--- config.mk ---
export PLATFORM = asap7
export DESIGN_NAME = branch_predict_unit_flat
export DESIGN_NICKNAME = d
export VERILOG_FILES = /design/src/rtl/branch_predict_unit_if.sv /design/src/rtl/branch_predict_unit.sv /design/src/flat_wrapper.sv
export SDC_FILE = /design/constraint.sdc
export NUM_CORES = 1
export LEC_CHECK = 0
export ABC_CLOCK_PERIOD_IN_PS = 1465
export CAP_MARGIN = 30
export CORE_MARGIN = 2.5
export CORE_UTILIZATION = 60
export CORNER = TC
export CTS_BUF_LIST = BUFx8_ASAP7_75t_R BUFx16f_ASAP7_75t_R
export CTS_CLUSTER_DIAMETER = 25
export CTS_CLUSTER_SIZE = 8
export DETAILED_ROUTE_END_ITERATION = 8
export DONT_BUFFER_PORTS = 1
export PLACE_DENSITY = 0.78
export SETUP_SLACK_MARGIN = 15.0
export SLEW_MARGIN = 30
export SYNTH_ARGS = -nofsm -noshare
export SYNTH_HDL_FRONTEND = slang
export SYNTH_SLANG_ARGS = --single-unit
--- constraint.sdc ---
# times in ps, capacitances in fF
create_clock -name clk -period 1465 [get_ports clk]
set_clock_uncertainty 20 [all_clocks]
set_input_delay 146.5 -clock clk [delete_from_list [all_inputs] [get_ports clk]]
set_output_delay 146.5 -clock clk [all_outputs]
set_load 2 [all_outputs]
--- src/rtl/branch_predict_unit_if.sv ---
// Predict and resolve port bundle between fetch, execute and the branch predictor.
interface branch_predict_unit_if #(
   parameter int XLEN = 32
);
   logic [XLEN-1:0] pred_pc;
   logic            pred_taken;

   logic            res_valid;
   logic [XLEN-1:0] res_pc;
   logic [2:0]      res_funct3;
   logic [XLEN-1:0] res_rs1;
   logic [XLEN-1:0] res_rs2;
   logic [XLEN-1:0] res_imm;
   logic            res_pred_taken;

   logic            out_valid;
   logic            out_taken;
   logic            out_mispredict;
   logic            out_illegal;
   logic [XLEN-1:0] out_next_pc;

   modport master (
      output pred_pc, res_valid, res_pc, res_funct3, res_rs1, res_rs2, res_imm, res_pred_taken,
      input  pred_taken, out_valid, out_taken, out_mispredict, out_illegal, out_next_pc
   );

   modport slave (
      input  pred_pc, res_valid, res_pc, res_funct3, res_rs1, res_rs2, res_imm, res_pred_taken,
      output pred_taken, out_valid, out_taken, out_mispredict, out_illegal, out_next_pc
   );
endinterface

--- src/rtl/branch_predict_unit.sv ---
// Branch condition evaluation, next-PC resolution and bimodal 2-bit prediction table.
module branch_predict_unit #(
   parameter int         XLEN         = 32,
   parameter int         BHT_ENTRIES  = 64,
   parameter logic [1:0] COUNTER_INIT = 2'b01,
   parameter int         CNT_W        = 32
) (
   input  logic                 clk,
   input  logic                 rst_n,
   branch_predict_unit_if.slave bus,
   output logic [CNT_W-1:0]     stat_branches,
   output logic [CNT_W-1:0]     stat_mispredicts
);
   localparam int IDX_W = $clog2(BHT_ENTRIES);
   localparam logic [XLEN-1:0]  PC_STEP = XLEN'(4);
   localparam logic [CNT_W-1:0] CNT_MAX = {CNT_W{1'b1}};

   logic [1:0]       bht_q [BHT_ENTRIES];
   logic [1:0]       bht_d [BHT_ENTRIES];
   logic             out_valid_q, out_valid_d;
   logic             out_taken_q, out_taken_d;
   logic             out_mis_q, out_mis_d;
   logic             out_ill_q, out_ill_d;
   logic [XLEN-1:0]  out_npc_q, out_npc_d;
   logic [CNT_W-1:0] stat_br_q, stat_br_d;
   logic [CNT_W-1:0] stat_mis_q, stat_mis_d;

   logic             eq, lt_s, lt_u, illegal, taken, mispredict;
   logic [IDX_W-1:0] pred_idx, res_idx;
   logic [1:0]       cur_ctr;

   assign pred_idx = bus.pred_pc[IDX_W+1:2];
   assign res_idx  = bus.res_pc[IDX_W+1:2];

   // Prediction reads the registered counter, so a same-cycle update is not visible yet
   assign bus.pred_taken = bht_q[pred_idx][1];

   // Evaluate the branch condition straight from the operands
   always_comb begin
      eq      = (bus.res_rs1 == bus.res_rs2);
      lt_s    = ($signed(bus.res_rs1) < $signed(bus.res_rs2));
      lt_u    = (bus.res_rs1 < bus.res_rs2);
      illegal = (bus.res_funct3 == 3'b010) || (bus.res_funct3 == 3'b011);
      taken   = 1'b0;
      case (bus.res_funct3)
         3'b000:  taken = eq;
         3'b001:  taken = !eq;
         3'b100:  taken = lt_s;
         3'b101:  taken = !lt_s;
         3'b110:  taken = lt_u;
         3'b111:  taken = !lt_u;
         default: taken = 1'b0;
      endcase
      mispredict = !illegal && (taken != bus.res_pred_taken);
   end

   // Next-state for result registers, prediction table and statistics
   always_comb begin
      out_valid_d = bus.res_valid;
      out_taken_d = out_taken_q;
      out_mis_d   = out_mis_q;
      out_ill_d   = out_ill_q;
      out_npc_d   = out_npc_q;
      bht_d       = bht_q;
      stat_br_d   = stat_br_q;
      stat_mis_d  = stat_mis_q;
      cur_ctr     = bht_q[res_idx];
      if (bus.res_valid) begin
         out_taken_d = taken;
         out_mis_d   = mispredict;
         out_ill_d   = illegal;
         out_npc_d   = taken ? (bus.res_pc + bus.res_imm) : (bus.res_pc + PC_STEP);
         if (!illegal) begin
            if (taken && cur_ctr != 2'b11) begin
               bht_d[res_idx] = cur_ctr + 2'b01;
            end else if (!taken && cur_ctr != 2'b00) begin
               bht_d[res_idx] = cur_ctr - 2'b01;
            end
            if (stat_br_q != CNT_MAX) begin
               stat_br_d = stat_br_q + CNT_W'(1);
            end
            if (mispredict && stat_mis_q != CNT_MAX) begin
               stat_mis_d = stat_mis_q + CNT_W'(1);
            end
         end
      end
   end

   // State registers; reset discards any resolve presented in the same cycle
   always_ff @(posedge clk or negedge rst_n) begin
      if (!rst_n) begin
         out_valid_q <= 1'b0;
         out_taken_q <= 1'b0;
         out_mis_q   <= 1'b0;
         out_ill_q   <= 1'b0;
         out_npc_q   <= '0;
         stat_br_q   <= '0;
         stat_mis_q  <= '0;
         for (int i = 0; i < BHT_ENTRIES; i++) begin
            bht_q[i] <= COUNTER_INIT;
         end
      end else begin
         out_valid_q <= out_valid_d;
         out_taken_q <= out_taken_d;
         out_mis_q   <= out_mis_d;
         out_ill_q   <= out_ill_d;
         out_npc_q   <= out_npc_d;
         stat_br_q   <= stat_br_d;
         stat_mis_q  <= stat_mis_d;
         for (int i = 0; i < BHT_ENTRIES; i++) begin
            bht_q[i] <= bht_d[i];
         end
      end
   end

   assign bus.out_valid      = out_valid_q;
   assign bus.out_taken      = out_taken_q;
   assign bus.out_mispredict = out_mis_q;
   assign bus.out_illegal    = out_ill_q;
   assign bus.out_next_pc    = out_npc_q;
   assign stat_branches      = stat_br_q;
   assign stat_mispredicts   = stat_mis_q;
endmodule

--- src/flat_wrapper.sv ---
// flat-port wrapper written by rule: the top's interface ports become plain ports
module branch_predict_unit_flat 
#(
   parameter int         XLEN         = 32,
   parameter int         BHT_ENTRIES  = 64,
   parameter logic [1:0] COUNTER_INIT = 2'b01,
   parameter int         CNT_W        = 32
)
  (clk, rst_n, stat_branches, stat_mispredicts, bus_pred_pc, bus_res_valid, bus_res_pc, bus_res_funct3, bus_res_rs1, bus_res_rs2, bus_res_imm, bus_res_pred_taken, bus_pred_taken, bus_out_valid, bus_out_taken, bus_out_mispredict, bus_out_illegal, bus_out_next_pc);
  branch_predict_unit_if #(.XLEN(XLEN)) bus_i ();
  input  logic clk;
  input  logic rst_n;
  output logic [CNT_W-1:0] stat_branches;
  output logic [CNT_W-1:0] stat_mispredicts;
  input wire logic [$bits(bus_i.pred_pc)-1:0] bus_pred_pc;
  input wire logic [$bits(bus_i.res_valid)-1:0] bus_res_valid;
  input wire logic [$bits(bus_i.res_pc)-1:0] bus_res_pc;
  input wire logic [$bits(bus_i.res_funct3)-1:0] bus_res_funct3;
  input wire logic [$bits(bus_i.res_rs1)-1:0] bus_res_rs1;
  input wire logic [$bits(bus_i.res_rs2)-1:0] bus_res_rs2;
  input wire logic [$bits(bus_i.res_imm)-1:0] bus_res_imm;
  input wire logic [$bits(bus_i.res_pred_taken)-1:0] bus_res_pred_taken;
  output wire logic [$bits(bus_i.pred_taken)-1:0] bus_pred_taken;
  output wire logic [$bits(bus_i.out_valid)-1:0] bus_out_valid;
  output wire logic [$bits(bus_i.out_taken)-1:0] bus_out_taken;
  output wire logic [$bits(bus_i.out_mispredict)-1:0] bus_out_mispredict;
  output wire logic [$bits(bus_i.out_illegal)-1:0] bus_out_illegal;
  output wire logic [$bits(bus_i.out_next_pc)-1:0] bus_out_next_pc;
  assign bus_i.pred_pc = bus_pred_pc;
  assign bus_i.res_valid = bus_res_valid;
  assign bus_i.res_pc = bus_res_pc;
  assign bus_i.res_funct3 = bus_res_funct3;
  assign bus_i.res_rs1 = bus_res_rs1;
  assign bus_i.res_rs2 = bus_res_rs2;
  assign bus_i.res_imm = bus_res_imm;
  assign bus_i.res_pred_taken = bus_res_pred_taken;
  assign bus_pred_taken = bus_i.pred_taken;
  assign bus_out_valid = bus_i.out_valid;
  assign bus_out_taken = bus_i.out_taken;
  assign bus_out_mispredict = bus_i.out_mispredict;
  assign bus_out_illegal = bus_i.out_illegal;
  assign bus_out_next_pc = bus_i.out_next_pc;
  branch_predict_unit #(.XLEN(XLEN), .BHT_ENTRIES(BHT_ENTRIES), .COUNTER_INIT(COUNTER_INIT), .CNT_W(CNT_W)) u_core (.clk(clk), .rst_n(rst_n), .bus(bus_i), .stat_branches(stat_branches), .stat_mispredicts(stat_mispredicts));
endmodule
## Yosys cells after proc, flatten, opt, wreduce, memory -nomap -nowiden

Index checks and enable logic that the tools add are counted.
W data, S select, Z words.

- Add/subtract/negate cells: 6
- Order comparisons: 5
- Equality and inequality tests: 12
- Multiplexer cells: 14
- Bitwise operators: 3
- Reductions and logical operators: 17

Operators by type and width:

| operator | count |
|---|---|
| $bwmux W128 | 2 |
| $mux W128 | 2 |
| $add A32 B1 Y32 const B | 2 |
| $lt A32 B32 Y1 | 2 |
| $ne A32 B32 Y1 const B | 2 |
| $add A32 B3 Y32 const B | 1 |
| $add A32 B32 Y32 | 1 |
| $eq A32 B32 Y1 | 1 |
| $mux W32 | 1 |
| $bmux W2 S6 | 2 |
| $ge A7 B7 Y1 const B | 2 |
| $not A6 Y7 | 2 |
| $demux W2 S6 | 1 |
| $eq A3 B3 Y1 const B | 4 |
| $mux W2 | 5 |
| $reduce_and A3 Y1 | 3 |
| $lt A7 B1 Y1 const B | 1 |
| $eq A3 B2 Y1 const B | 2 |
| $pmux W1 S6 | 1 |
| $logic_and A1 B1 Y1 | 5 |
| $logic_not A1 Y1 | 5 |
| $reduce_bool A2 Y1 | 2 |
| $eq A3 B1 Y1 const B | 1 |
| $logic_not A3 Y1 | 1 |
| 6 further kinds | 6 |

- Register bits: 228
- Output and inout port bits: 101

## Logic depth before layout (Yosys ltp)

Gate-level depths: netlist (run 1).

- Depth in word-level cells: 8
- Depth in mapped cells: 15
- Depth with buffers taken out: 14

## Worst setup path before layout (run 1)

Ideal clock, no wire load.

- Path type: input to register
- From: input port bus_res_rs2[13]
- To: register u_core.stat_mis_q[3], in the netlist u_core.stat_mispredicts[3]
- Data arrival time: 585.2 ps
- Required time: 1,426.1 ps
- Path slack: 840.9 ps
- Cell stages on the path: 14
- Buffers on the path: 2
- Path through: XNOR2x2 AND2x2 AND3x1 AO211x2 AO221x1 AOI221x1 OR5x1 OA211x2 BUFx6f NAND2x2 XNOR2x2 BUFx2 OR5x1 XNOR2x2

- Word-level cells in the longest chain between the ends: 7

Ends and longest elaborated chain:

| what | RTL line | RTL |
|---|---|---|
| start, declared | flat_wrapper.sv:20 | `input wire logic [$bits(bus_i.res_rs2)-1:0] bus_res_rs2;` |
| $lt A32 B32 Y1, or another cell as far along | branch_predict_unit.sv:42 | `lt_u = (bus.res_rs1 < bus.res_rs2);` |
| $logic_not A1 Y1, on equally long branches | branch_predict_unit.sv:51, branch_predict_unit.sv:47, branch_predict_unit.sv:49 |  |
| $pmux W1 S6 * | branch_predict_unit.sv:45 | `case (bus.res_funct3)` |
| $ne A1 B1 Y1 * | branch_predict_unit.sv:54 | `mispredict = !illegal && (taken != bus.res_pred_taken);` |
| $logic_and A1 B1 Y1 * | branch_predict_unit.sv:54 |  |
| $logic_and A1 B1 Y1 * | branch_predict_unit.sv:82 | `if (mispredict && stat_mis_q != CNT_MAX) begin` |
| $reduce_and A3 Y1 (no source line) * | - |  |
| end signal, assigned | branch_predict_unit.sv:109 | `stat_mis_q <= stat_mis_d;` |
| end, declared | branch_predict_unit.sv:26 | `logic [CNT_W-1:0] stat_mis_q, stat_mis_d;` |

Every way passes the cells marked *; elsewhere a longest branch is shown, timed or not.
A chain may end at the register's enable or synchronous reset.

## Final worst setup path (run 1)

- From: input port bus_res_rs1[22]
- To: register u_core.bht_q[45] in the netlist's numbering

- Word-level cells in the longest chain between the ends: 7

Ends and longest elaborated chain:

| what | RTL line | RTL |
|---|---|---|
| start, declared | flat_wrapper.sv:19 | `input wire logic [$bits(bus_i.res_rs1)-1:0] bus_res_rs1;` |
| $lt A32 B32 Y1, or another cell as far along | branch_predict_unit.sv:42 |  |
| $logic_not A1 Y1, on equally long branches | branch_predict_unit.sv:51, branch_predict_unit.sv:47, branch_predict_unit.sv:49 |  |
| $pmux W1 S6 * | branch_predict_unit.sv:45 |  |
| $logic_not A1 Y1 | branch_predict_unit.sv:76 | `end else if (!taken && cur_ctr != 2'b00) begin` |
| $logic_and A1 B1 Y1 | branch_predict_unit.sv:76 |  |
| $reduce_bool A2 Y1 (no source line) | - |  |
| $reduce_and A3 Y1 (no source line) | - |  |
| end signal, assigned by index | branch_predict_unit.sv:111 | `bht_q[i] <= bht_d[i];` |
| end, declared | branch_predict_unit.sv:18 | `logic [1:0] bht_q [BHT_ENTRIES];` |

Marks and branches as above.

==> out/qor.yml, run 1 <==
vias_in_the_first_global_route: 16300
final_common_cell: "INVx1"
worst_r2r_endpoint: "u_core.stat_mispredicts[25]"
power.density_cell_area_mw_per_mm2: 2020
synth_cells: 1850
post_route_cells_drive_above_1_share: 0.300
slew_headroom: 0.0921
synth-seq-cells: 228
nFillCells: 2075
clkSinkCount: 228
crit_buf_inv: 2
grt_pass1_wl_um: 9030
final_critical_path_required_period_ps: 699
setup_viol_count_final: 0
critPathKind: "input pin to register"
path_common_cell: "XNOR2x2"
floorplan.die_area_um2: 640
maxCapViolations: 0
worstMarginPinSlew_ps: 291
gp_routability_congestion: 0.575
slowest_stage_delay_cp_ps: 74
postSynthAreaPerCell_um2: 0.134
number_of_distinct_standard_cells_referenced_by_the_synthesized_netlist: 47
timing.critical_path.depth: 14
nNetsFinal: 2183
critical_path_peak_fanout: 43
grt_start_max_net_pins: 229
critical_path.endpoint_type: "register"
drtIter0Drc: 517
cpLargestDelayFamily: "compound AO/OA/AOI/OAI gates"
cts_tree: "built"
synthArstFlopShare: 1.00
rsz_0062_raised_after_global_routing: "false"
via_count: 18300
ctsHtreeMaxLevel: 2
drtAntennaViolNets: 0
grt.total_usage: 0.109
die_width_um: 25.3
worst_ep_required_time_ps: 1507
layout_common_cells: "INVx1, DFFASRHQNx1, TIEHIx1, AO21x1, AND3x1"
holdCritPathClass: "input pin to asynchronous set/reset pin"
fin_tns_setup_ps: 0
globalRoute.totalOverflow: 0
cp_data_arrival_time_ps: 741
vdd_drop_max_uv: 759
placement.io_buffers: 0
worstSkewPairLatency_ps: 84
post_synthesis_sequential_area_ratio: 0.350
endpoint: "u_core.bht_q[45]"
routed_wl_um: 6080
finalCoreUtilization: 0.646
worst_setup_hold_path_clk_slew_ps: 13
core_area_um2: 405
vias_per_cell: 8.45
route.detailed.wl_per_inst_um: 2.81
cts_post_setup_buffers_inserted: 0
synth_area_um2: 247
num_antenna_cells: 0
r2r.worst_path.cells: 12
static-leakage-power_nw: 186
die-height_um: 25.3
synth-warning-count: 1
relative_area_change_from_synthesis_to_final_layout_pct: 5.64
regToRegSetupSlack_ps: 816
startpoint_type_of_the_worst_setup_path: "input pin"
drcViolationCount: 0
outcome: "completed"
row_count: 74
slew_violations: 0
achievable-frequency_mhz: 1430
cts.hold.buffers_added: 0
timing.critical_path.from: "bus_res_rs1[22]"
ys.flop_type: "DFFASRHQNx1"
start_util: 0.611
cts_resized: 0
hpwl_after_detailed_placement_um: 4380
worst_r2r_startpoint: "u_core.stat_mispredicts[0]"
timing.final.crit_share: 0.477
clk_root_buffer_cell: "BUFx8"
ioPinCount: 268
number_of_iterations_in_the_first_detailed_routing_pass: 4
critPathSlowestCell: "OA211x2"
ctsLongestPathBuffers: 3
worstPathCellList: "XNOR2x2 -> AND4x1 -> AND3x4 -> AND2x2 -> AO221x1 -> AOI221x1 -> OR5x1 -> OA211x2 -> NAND2x2 -> BUFx3 -> XNOR2x2 -> AO21x2 -> BUFx12 -> OA21x2"
number_of_buffers_inserted_during_clock_tree_synthesis: 34
finalHoldViolCount: 0
## power by group
group / total, W / switching, W / internal, W
registers: 0.000207 / 0.0000201 / 0.000187
logic: 0.000170 / 0.0000846 / 0.0000852
clock network: 0.000150 / 0.0000662 / 0.0000837
## registers in the layout, summed over array words and instances (netlist names)
register                   flops
u_core.bht_q                 128
u_core.bus.out_next_pc        32
u_core.stat_mispredicts       32
u_core.stat_branches          32
u_core.bus.out_mispredict      1
u_core.bus.out_illegal         1
u_core.bus.out_taken           1
u_core.bus.out_valid           1
## cell usage after synthesis, drive strengths merged (29+ instances only)
library cell  number  share of area
AOI21             78          0.037
BUF              108          0.036
NAND2            116          0.042
AO21             156          0.055
MAJ               40          0.021
INV              230          0.041
AND3             131          0.047
XNOR2            115          0.075
OR3               72          0.025
OA21              92          0.038
DFFASRHQN        228           0.35
XOR2              51          0.033
AND2             106          0.038
OR4               29          0.012
OA211             73          0.034
OR2               32          0.011
## cells by family (layout without fill, tap and decap cells)
| family | after synthesis | count (layout) | synth area share |
|---|---|---|---|
| compound gates | 522 | 522 | 0.236 |
| xor+xnor | 166 | 166 | 0.108 |
| fa+ha+maj | 41 | 41 | 0.0221 |
| buf+inv | 338 | 278 | 0.0765 |
| flops | 228 | 228 | 0.350 |
| other cells | 1 | 228 | 0.000177 |
| simple gates | 554 | 554 | 0.208 |
## worst min-delay path by stage
stage | start | depth (start not counted) | slack, ps | endpoint
2_1_floorplan | u_core.bht_q[24] | 1 | 35 | u_core.bht_q[24]
3_3_place_gp | u_core.bht_q[24] | 1 | 36 | u_core.bht_q[24]
3_5_place_dp | u_core.bht_q[16] | 1 | 37 | u_core.bht_q[16]
4_1_cts | bus_res_valid | 0 | 31 | u_core.bus.out_valid
5_1_grt | rst_n | 0 | 13 | u_core.bht_q[83]
6_report | rst_n | 0 | 20 | u_core.bht_q[85]
## layer usage
metal  vias up  wire, µm  GRT usage
M5           6       330     0.0390
M4         237      1050     0.0568
M6           0         1          0
M3        1649      2870      0.218
M7           -         0          0
M1        6479         -          -
M2        9915      1820      0.223
## through the flow
stage	instance area, µm²	std cells	power [W]	hold slack [ps]	setup slack (ps)
4_1_cts	260	2160	0.000522	30.6	760
2_1_floorplan	257	2077	0.000362	35.1	841
5_1_grt	261	2165	0.000543	13.4	766
6_report	261	2165	0.000527	19.7	766
3_3_place_gp	253	2120	0.000370	36.5	626
3_5_place_dp	253	2122	0.000374	37.5	675
## cell type report
type	instances	area [µm²]	area share
multi-input combinational	1283	142	0.543
clock buffer	35	6.27	0.0240
inverter	230	10.1	0.0385
sequential	228	86.4	0.331
timing repair buffer	10	2.07	0.00793
clock inverter	3	0.219	0.000837
tap	148	4.32	0.0165
tie	228	9.97	0.0382
Note: power is estimated with default switching activity, not from simulation.
==> inputs of run 2 (changes only) <==
--- a/config.mk
+++ b/config.mk
@@ -5,7 +5,8 @@
 export SDC_FILE = /design/constraint.sdc
 export NUM_CORES = 1
 export LEC_CHECK = 0
-export ABC_CLOCK_PERIOD_IN_PS = 1465
+export ABC_AREA = 1
+export ABC_CLOCK_PERIOD_IN_PS = 644
 export CAP_MARGIN = 30
 export CORE_MARGIN = 2.5
 export CORE_UTILIZATION = 60
==> constraint.sdc (replaced) <==
# times in ps, capacitances in fF
create_clock -name clk -period 644 [get_ports clk]
set_clock_uncertainty 20 [all_clocks]
set_input_delay 64.4 -clock clk [delete_from_list [all_inputs] [get_ports clk]]
set_output_delay 64.4 -clock clk [all_outputs]
set_load 2 [all_outputs]
==> run 2 against run 1 <==
  * The run now ends with max-slew violations unresolved
  * Hold slack got worse by 15 ps
  * Die area increased by 21%
  * Sequential cell count unchanged
  * Global-route usage increased by 0.13 points
  * Sequential power increased by 99%
  * Utilization increased by 2.1 points
  * Clock power increased to 3.6 times the previous value
  * Critical endpoint is now u_core.bht_q[108]
  * Largest power group is now combinational logic
==> out/qor.yml, run 2 <==
p_int_w: 0.000914
largest_register_ff_count: 128
ioPinCount: 268
critPathKind: "input pin to register"
wl_m2_um: 2160
final_common_cell: "INVx1"
m4RoutedLength_um: 1170
layout_common_cells: "INVx1, NAND2x1, OAI21x1, DFFASRHQNx1, TIEHIx1"
fin_tns_setup_ps: 0
crit_buf_inv: 5
nNetsFinal: 2989
rsz_0062_raised_after_global_routing: "false"
top_count_cell_post_synth: "INVx1"
ctsHtreeMaxLevel: 2
synthArstFlopShare: 1.00
synth_top_area_cell: "DFFASRHQNx1"
worstMarginPinSlew_ps: 326
worst_ep_required_time_ps: 687
nFillCells: 2739
die-height_um: 27.9
clk_root_buffer_cell: "BUFx8"
routed_wl_um: 7270
power.combinational.fraction: 0.363
gp_routability_congestion: 0.572
finalHoldViolCount: 0
critical_path_peak_fanout: 108
regToRegSetupSlack_ps: 90
yosys-top-cells-count: "INVx1, NAND2x1, OAI21x1, DFFASRHQNx1, NOR2x1"
placement.io_buffers: 0
hpwl_after_detailed_placement_um: 5310
final_critical_path_required_period_ps: 561
post_route_cells_drive_above_1_share: 0.202
cts_tree: "built"
worstPathCellList: "INVx2 -> NOR2x2 -> AOI22x1 -> AOI21x1 -> INVx1 -> AOI21x1 -> NOR2x1 -> NAND2x1 -> INVx1 -> NAND2x1 -> NAND2x2 -> INVx1 -> AOI21x1 -> OAI21x1 -> BUFx24 -> OAI21x1 -> NAND2x1"
vias_per_cell: 7.54
startpoint_type_of_the_worst_setup_path: "input pin"
clockPowerShare: 0.360
clkSinkCount: 228
post_synthesis_sequential_area_ratio: 0.275
static-leakage-power_nw: 245
vias_in_the_first_global_route: 20900
ctsLongestPathBuffers: 3
largest_register: "u_core.bht_q"
drtAntennaViolNets: 0
slew_violations: 22
number_of_buffers_inserted_during_clock_tree_synthesis: 34
setup_viol_count_final: 0
power.sequential.fraction: 0.277
cpLargestDelayFamily: "simple AND/OR/NAND/NOR gates"
floorplan.die_area_um2: 777
achievable-frequency_mhz: 1780
critical_path.endpoint_type: "register"
drcViolationCount: 0
postSynthAreaPerCell_um2: 0.122
power.density_cell_area_mw_per_mm2: 4360
synth-seq-cells: 228
slew_headroom: -0.0175
start_util: 0.615
worstSkewPairLatency_ps: 92
synth.top_cells.by_area: "DFFASRHQNx1, NAND2x1, OAI21x1"
number_of_iterations_in_the_first_detailed_routing_pass: 4
row_count: 83
holdCritPathClass: "input pin to register"
grt_pass1_wl_um: 11100
timing.final.crit_share: 0.871
ys.flop_type: "DFFASRHQNx1"
worst_setup_hold_path_clk_slew_ps: 10
die_width_um: 27.9
power.switching_w: 0.000568
via_count: 22500
synth_area_um2: 314
core_area_um2: 511
grt.total_usage: 0.111
final-instance-count-excl-fill: 2989
switching_share: 0.383
drtIter0Drc: 433
cp_data_arrival_time_ps: 604
slowest_stage_delay_cp_ps: 78
outcome: "finished with violations"
grt_start_max_net_pins: 117
relative_area_change_from_synthesis_to_final_layout_pct: 8.33
critPathSlowestCell: "NOR2x2"
vdd_drop_max_uv: 2770
m3RoutedLength_um: 3560
synth-warning-count: 1
num_antenna_cells: 0
globalRoute.totalOverflow: 0
violations: "max-slew violations"
maxCapViolations: 0
route.detailed.wl_per_inst_um: 2.43
share_of_the_synthesized_area_in_the_top_cell_type: 0.275
synth_cells: 2583
placed_cells_incl_taps: 2893
number_of_distinct_standard_cells_referenced_by_the_synthesized_netlist: 40
## run 2: cell types whose count changed after synthesis, moves of 70 or more
cell     before  now
NAND3x1       4  138
NAND2x1     113  352
XOR2x2       50  120
INVx1       230  444
AND3x1      128   52
OAI21x1      20  262
NOR2x1       21  198
OA211x2      73    0
## run 2: through the flow
stage	utilization	power, W	hold slack (ps)	setup slack [ps]	cell area, µm²
finish	0.666	0.00148	4.32	82.9	340
global route	0.666	0.00153	0.0303	94.7	340
CTS	0.662	0.00148	0.0583	122	338
detailed placement	0.633	0.000938	37.6	95.6	323
global placement	0.632	0.000920	33.2	107	323
floorplan	-	0.000891	17.7	178	324
## run 2: power groups by stage
stage                     sequential, W  combinational [W]  clock [W]
after global routing           0.000414           0.000564   0.000553
after global placement         0.000414           0.000505          0
final                          0.000411           0.000538   0.000534
after CTS                      0.000411           0.000535   0.000535
after floorplan                0.000411           0.000480          0
after detailed placement       0.000415           0.000523          0
## run 2: tightest hold or removal path, stage by stage
cell     delay, ps
XOR2x2          26
NOR2x1          15
OAI21x1         12
AOI21x1          9
## run 2: final timing paths
check / start / endpoint / cells past startpoint
max: bus_res_pc[3] / u_core.bht_q[108] / 17
min: bus_res_pc[29] / u_core.bus.out_next_pc[29] / 4
max reg2reg: u_core.bht_q[39] / u_core.bht_q[108] / 17
min reg2reg: u_core.bus.out_taken / u_core.bus.out_taken / 1
max in group asynchronous: rst_n / u_core.bht_q[54] / 5
min in group asynchronous: rst_n / u_core.stat_mispredicts[23] / 4
## run 2: area by class of cell
type	count	area (µm²)	share of cell area
multi-input cells	1797	198	0.583
flip-flops and latches	228	86.4	0.254
inverters	448	19.7	0.0579
clock buffers	34	10.2	0.0299
tie cells	228	9.97	0.0293
repair buffers	84	9.89	0.0291
well taps	166	4.84	0.0142
clock inverters	4	0.744	0.00219
## run 2: cells by family after synthesis
family,count (synthesis),share of synthesized area
AOI/OAI and AO/OA,638,0.228
xor gates and xnor gates,173,0.0887
buffers and inverters,557,0.0927
other,1,0.000139
and+or+nand+nor,983,0.313
DFF,228,0.275
adders and majority gates,3,0.00149
## run 2: repair_timing
| item | 4_1_cts | 5_1_grt |
|---|---|---|
| setup buffers | 0 | 0 |
| hold buffers | 48 | 5 |
| hold endpoints to repair | 148 | 28 |
## run 2: per-layer routing
metal  global-route usage  share of wire
M2                  0.223           0.30
M3                  0.229           0.49
M4                 0.0565           0.16
M5                 0.0319          0.052
M6                      0              0
M7                      0              0
==> inputs of run 3 (changes only) <==
--- a/config.mk
+++ b/config.mk
@@ -6,17 +6,19 @@
 export NUM_CORES = 1
 export LEC_CHECK = 0
 export ABC_AREA = 1
-export ABC_CLOCK_PERIOD_IN_PS = 644
+export ABC_CLOCK_PERIOD_IN_PS = 580
 export CAP_MARGIN = 30
+export CELL_PAD_IN_SITES_DETAIL_PLACEMENT = 2
+export CELL_PAD_IN_SITES_GLOBAL_PLACEMENT = 2
 export CORE_MARGIN = 2.5
-export CORE_UTILIZATION = 60
+export CORE_UTILIZATION = 42
 export CORNER = TC
 export CTS_BUF_LIST = BUFx8_ASAP7_75t_R BUFx16f_ASAP7_75t_R
 export CTS_CLUSTER_DIAMETER = 25
 export CTS_CLUSTER_SIZE = 8
 export DETAILED_ROUTE_END_ITERATION = 8
 export DONT_BUFFER_PORTS = 1
-export PLACE_DENSITY = 0.78
+export PLACE_DENSITY_LB_ADDON = 0.1
 export SETUP_SLACK_MARGIN = 15.0
 export SLEW_MARGIN = 30
 export SYNTH_ARGS = -nofsm -noshare
==> constraint.sdc (replaced) <==
# times in ps, capacitances in fF
create_clock -name clk -period 580 [get_ports clk]
set_clock_uncertainty 20 [all_clocks]
set_input_delay 58 -clock clk [delete_from_list [all_inputs] [get_ports clk]]
set_output_delay 58 -clock clk [all_outputs]
set_load 2 [all_outputs]
==> run 3 against run 2 <==
  * Utilization decreased by 20 points
  * Global-route usage shrank 0.94 points
  * The flow now finishes without violations
  * Critical endpoint is now u_core.stat_mispredicts[12]
  * Combinational power rose by 15%
  * Sequential power rose by 11%
  * Cell count grew 4.2%
  * Wire length up 24%
  * Die area up 35%
  * Sequential cell count is the same
  * Total power grew 14%
==> out/qor.yml, run 3 (synthesis gave the netlist of run 2 again) <==
startpoint_type_of_the_worst_setup_path: "register"
worst_ep_required_time_ps: 627
power.combinational.fraction: 0.368
outcome: "completed"
multi_input_area_um2: 198
critical_path_peak_fanout: 28
maxCapViolations: 0
switching_share: 0.386
layout_common_cells: "INVx1, NAND2x1, OAI21x1, DFFASRHQNx1, TIEHIx1"
placement.io_buffers: 0
floorplan.die_area_mm2: 0.00105
vdd_drop_max_uv: 3090
p_int_w: 0.00103
worstMarginPinSlew_ps: 193
finalHoldViolCount: 0
grt_pass1_wl_um: 13300
largest_register_ff_count: 128
routed_wl_um: 9020
cp_data_arrival_time_ps: 576
clkSinkCount: 228
timing.final.crit_share: 0.913
global_route.peak_usage_layer: "M3"
core_area_um2: 736
slowest_stage_delay_cp_ps: 69
grt.total_usage: 0.101
ioPinCount: 268
drtAntennaViolNets: 0
worst_r2r_endpoint: "u_core.stat_mispredicts[12]"
vias_per_cell: 7.37
nFillCells: 4960
holdWs_ps: 4.23
min_path_cells: 3
power.switching_w: 0.000650
crit_buf_inv: 2
critPathKind: "register to register"
critical_path.endpoint_type: "register"
ctsLongestPathBuffers: 3
rsz_0062_raised_after_global_routing: "false"
power.density_cell_area_mw_per_mm2: 4860
gp_routability_congestion: 0.552
critPathSlowestCell: "DFFASRHQNx1"
finalCoreUtilization: 0.470
relative_area_change_from_synthesis_to_final_layout_pct: 10.3
route.detailed.wl_per_inst_um: 2.90
end_point_of_the_worst_hold_path: "u_core.stat_mispredicts[31]"
via_count: 22900
fin_tns_setup_ps: 0
number_of_iterations_in_the_first_detailed_routing_pass: 4
grt_start_max_net_pins: 118
final_critical_path_required_period_ps: 529
grt.m2_usage: 0.207
die_width_um: 32.3
worstPathCellList: "NOR2x1 -> AND2x2 -> NAND2x1 -> NOR2x1 -> AND3x1 -> AND3x2 -> NAND2x1 -> NOR2x1 -> AOI21x1 -> INVx1 -> BUFx3 -> OAI21x1 -> NAND2x1"
ctsHtreeMaxLevel: 2
cts_tree: "built"
static-leakage-power_nw: 250
achievable-frequency_mhz: 1890
drtIter0Drc: 266
globalRoute.totalOverflow: 0
vias_in_the_first_global_route: 22600
slew_headroom: 0.397
clockPowerShare: 0.361
min-delay-start: "bus_res_funct3[2]"
nNetsFinal: 3029
post_route_cells_drive_above_1_share: 0.213
setup_viol_count_final: 0
layout.area.seq_um2: 86.4
timing.critical_path.depth: 13
power.sequential.fraction: 0.271
final_common_cell: "INVx1"
regToRegSetupSlack_ps: 51
gr-usage-m3: 0.217
die-height_um: 32.3
row_count: 100
worst_setup_hold_path_clk_slew_ps: 10
num_antenna_cells: 0
cpLargestDelayFamily: "simple AND/OR/NAND/NOR gates"
hpwl_after_detailed_placement_um: 6610
holdCritPathClass: "input pin to register"
r2r.worst_path.cells: 13
largest_register: "u_core.bht_q"
number_of_buffers_inserted_during_clock_tree_synthesis: 34
worst_r2r_startpoint: "u_core.stat_mispredicts[0]"
drcViolationCount: 0
start_util: 0.426
slew_violations: 0
m4_usage: 0.0387
worstSkewPairLatency_ps: 93
clk_root_buffer_cell: "BUFx8"
-- run 3: cell types whose count changed in the layout (fill, tap and decap cells not counted) --
cell | previous run | this run
BUFx2 | 52 | 71
BUFx6f | 5 | 13
CKINVDCx11 | 1 | 2
BUFx10 | 1 | 3
BUFx16f | 29 | 30
INVx8 | 2 | 0
BUFx24 | 7 | 6
BUFx3 | 16 | 30
BUFx12f | 2 | 0
-- run 3: cell type report --
class | instances | area share
tie cells | 228 | 0.0288
multi-input cells | 1797 | 0.573
clock buffers | 35 | 0.0303
repair buffers | 124 | 0.0379
flip-flops and latches | 228 | 0.250
inverters | 448 | 0.0568
well taps | 251 | 0.0211
clock inverters | 3 | 0.00240
-- run 3: per-layer routing --
| layer | wire length (µm) | vias to the layer above |
|---|---|---|
| M6 | 0 | 0 |
| M1 | - | 8484 |
| M5 | 458 | 4 |
| M7 | 0 | - |
| M4 | 880 | 224 |
| M3 | 4510 | 1015 |
| M2 | 3170 | 13200 |
-- run 3: power groups by stage --
| stage | Clock, W | Sequential (W) | Combinational (W) |
|---|---|---|---|
| CTS | 0.000616 | 0.000457 | 0.000620 |
| finish | 0.000609 | 0.000457 | 0.000619 |
| floorplan | 0 | 0.000456 | 0.000533 |
| detailed placement | 0 | 0.000462 | 0.000602 |
| global placement | 0 | 0.000461 | 0.000581 |
| global route | 0.000634 | 0.000461 | 0.000652 |
-- run 3: metrics by stage --
step / instance area (µm²) / std cells / total power (W) / setup WS (ps)
5_1_grt: 346 / 3114 / 0.00175 / 31.9
2_1_floorplan: 324 / 2810 / 0.000989 / 121
3_3_place_gp: 327 / 2998 / 0.00104 / 57.7
6_report: 346 / 3114 / 0.00168 / 50.5
3_5_place_dp: 328 / 3000 / 0.00106 / 54.1
4_1_cts: 345 / 3110 / 0.00169 / 55.3
-- run 3: what timing repair did --
action                                 CTS  global route
hold buffers                            72             1
setup buffers                            0             0
endpoints found under the hold margin  176             1
-- run 3: worst max path at each step --
stage                               start                          end  slack, ps
6_report       u_core.stat_mispredicts[0]  u_core.stat_mispredicts[12]         51
5_1_grt        u_core.stat_mispredicts[0]  u_core.stat_mispredicts[21]         32
4_1_cts        u_core.stat_mispredicts[0]  u_core.stat_mispredicts[23]         55
3_5_place_dp                bus_res_pc[3]             u_core.bht_q[75]         54
3_3_place_gp                bus_res_pc[3]            u_core.bht_q[100]         58
2_1_floorplan              bus_res_rs1[2]  u_core.stat_mispredicts[28]        121
-- run 3: worst min-delay path, stage by stage --
cell and delay (ps):
NOR2x1 23, NOR2x1 21, AO21x1 24
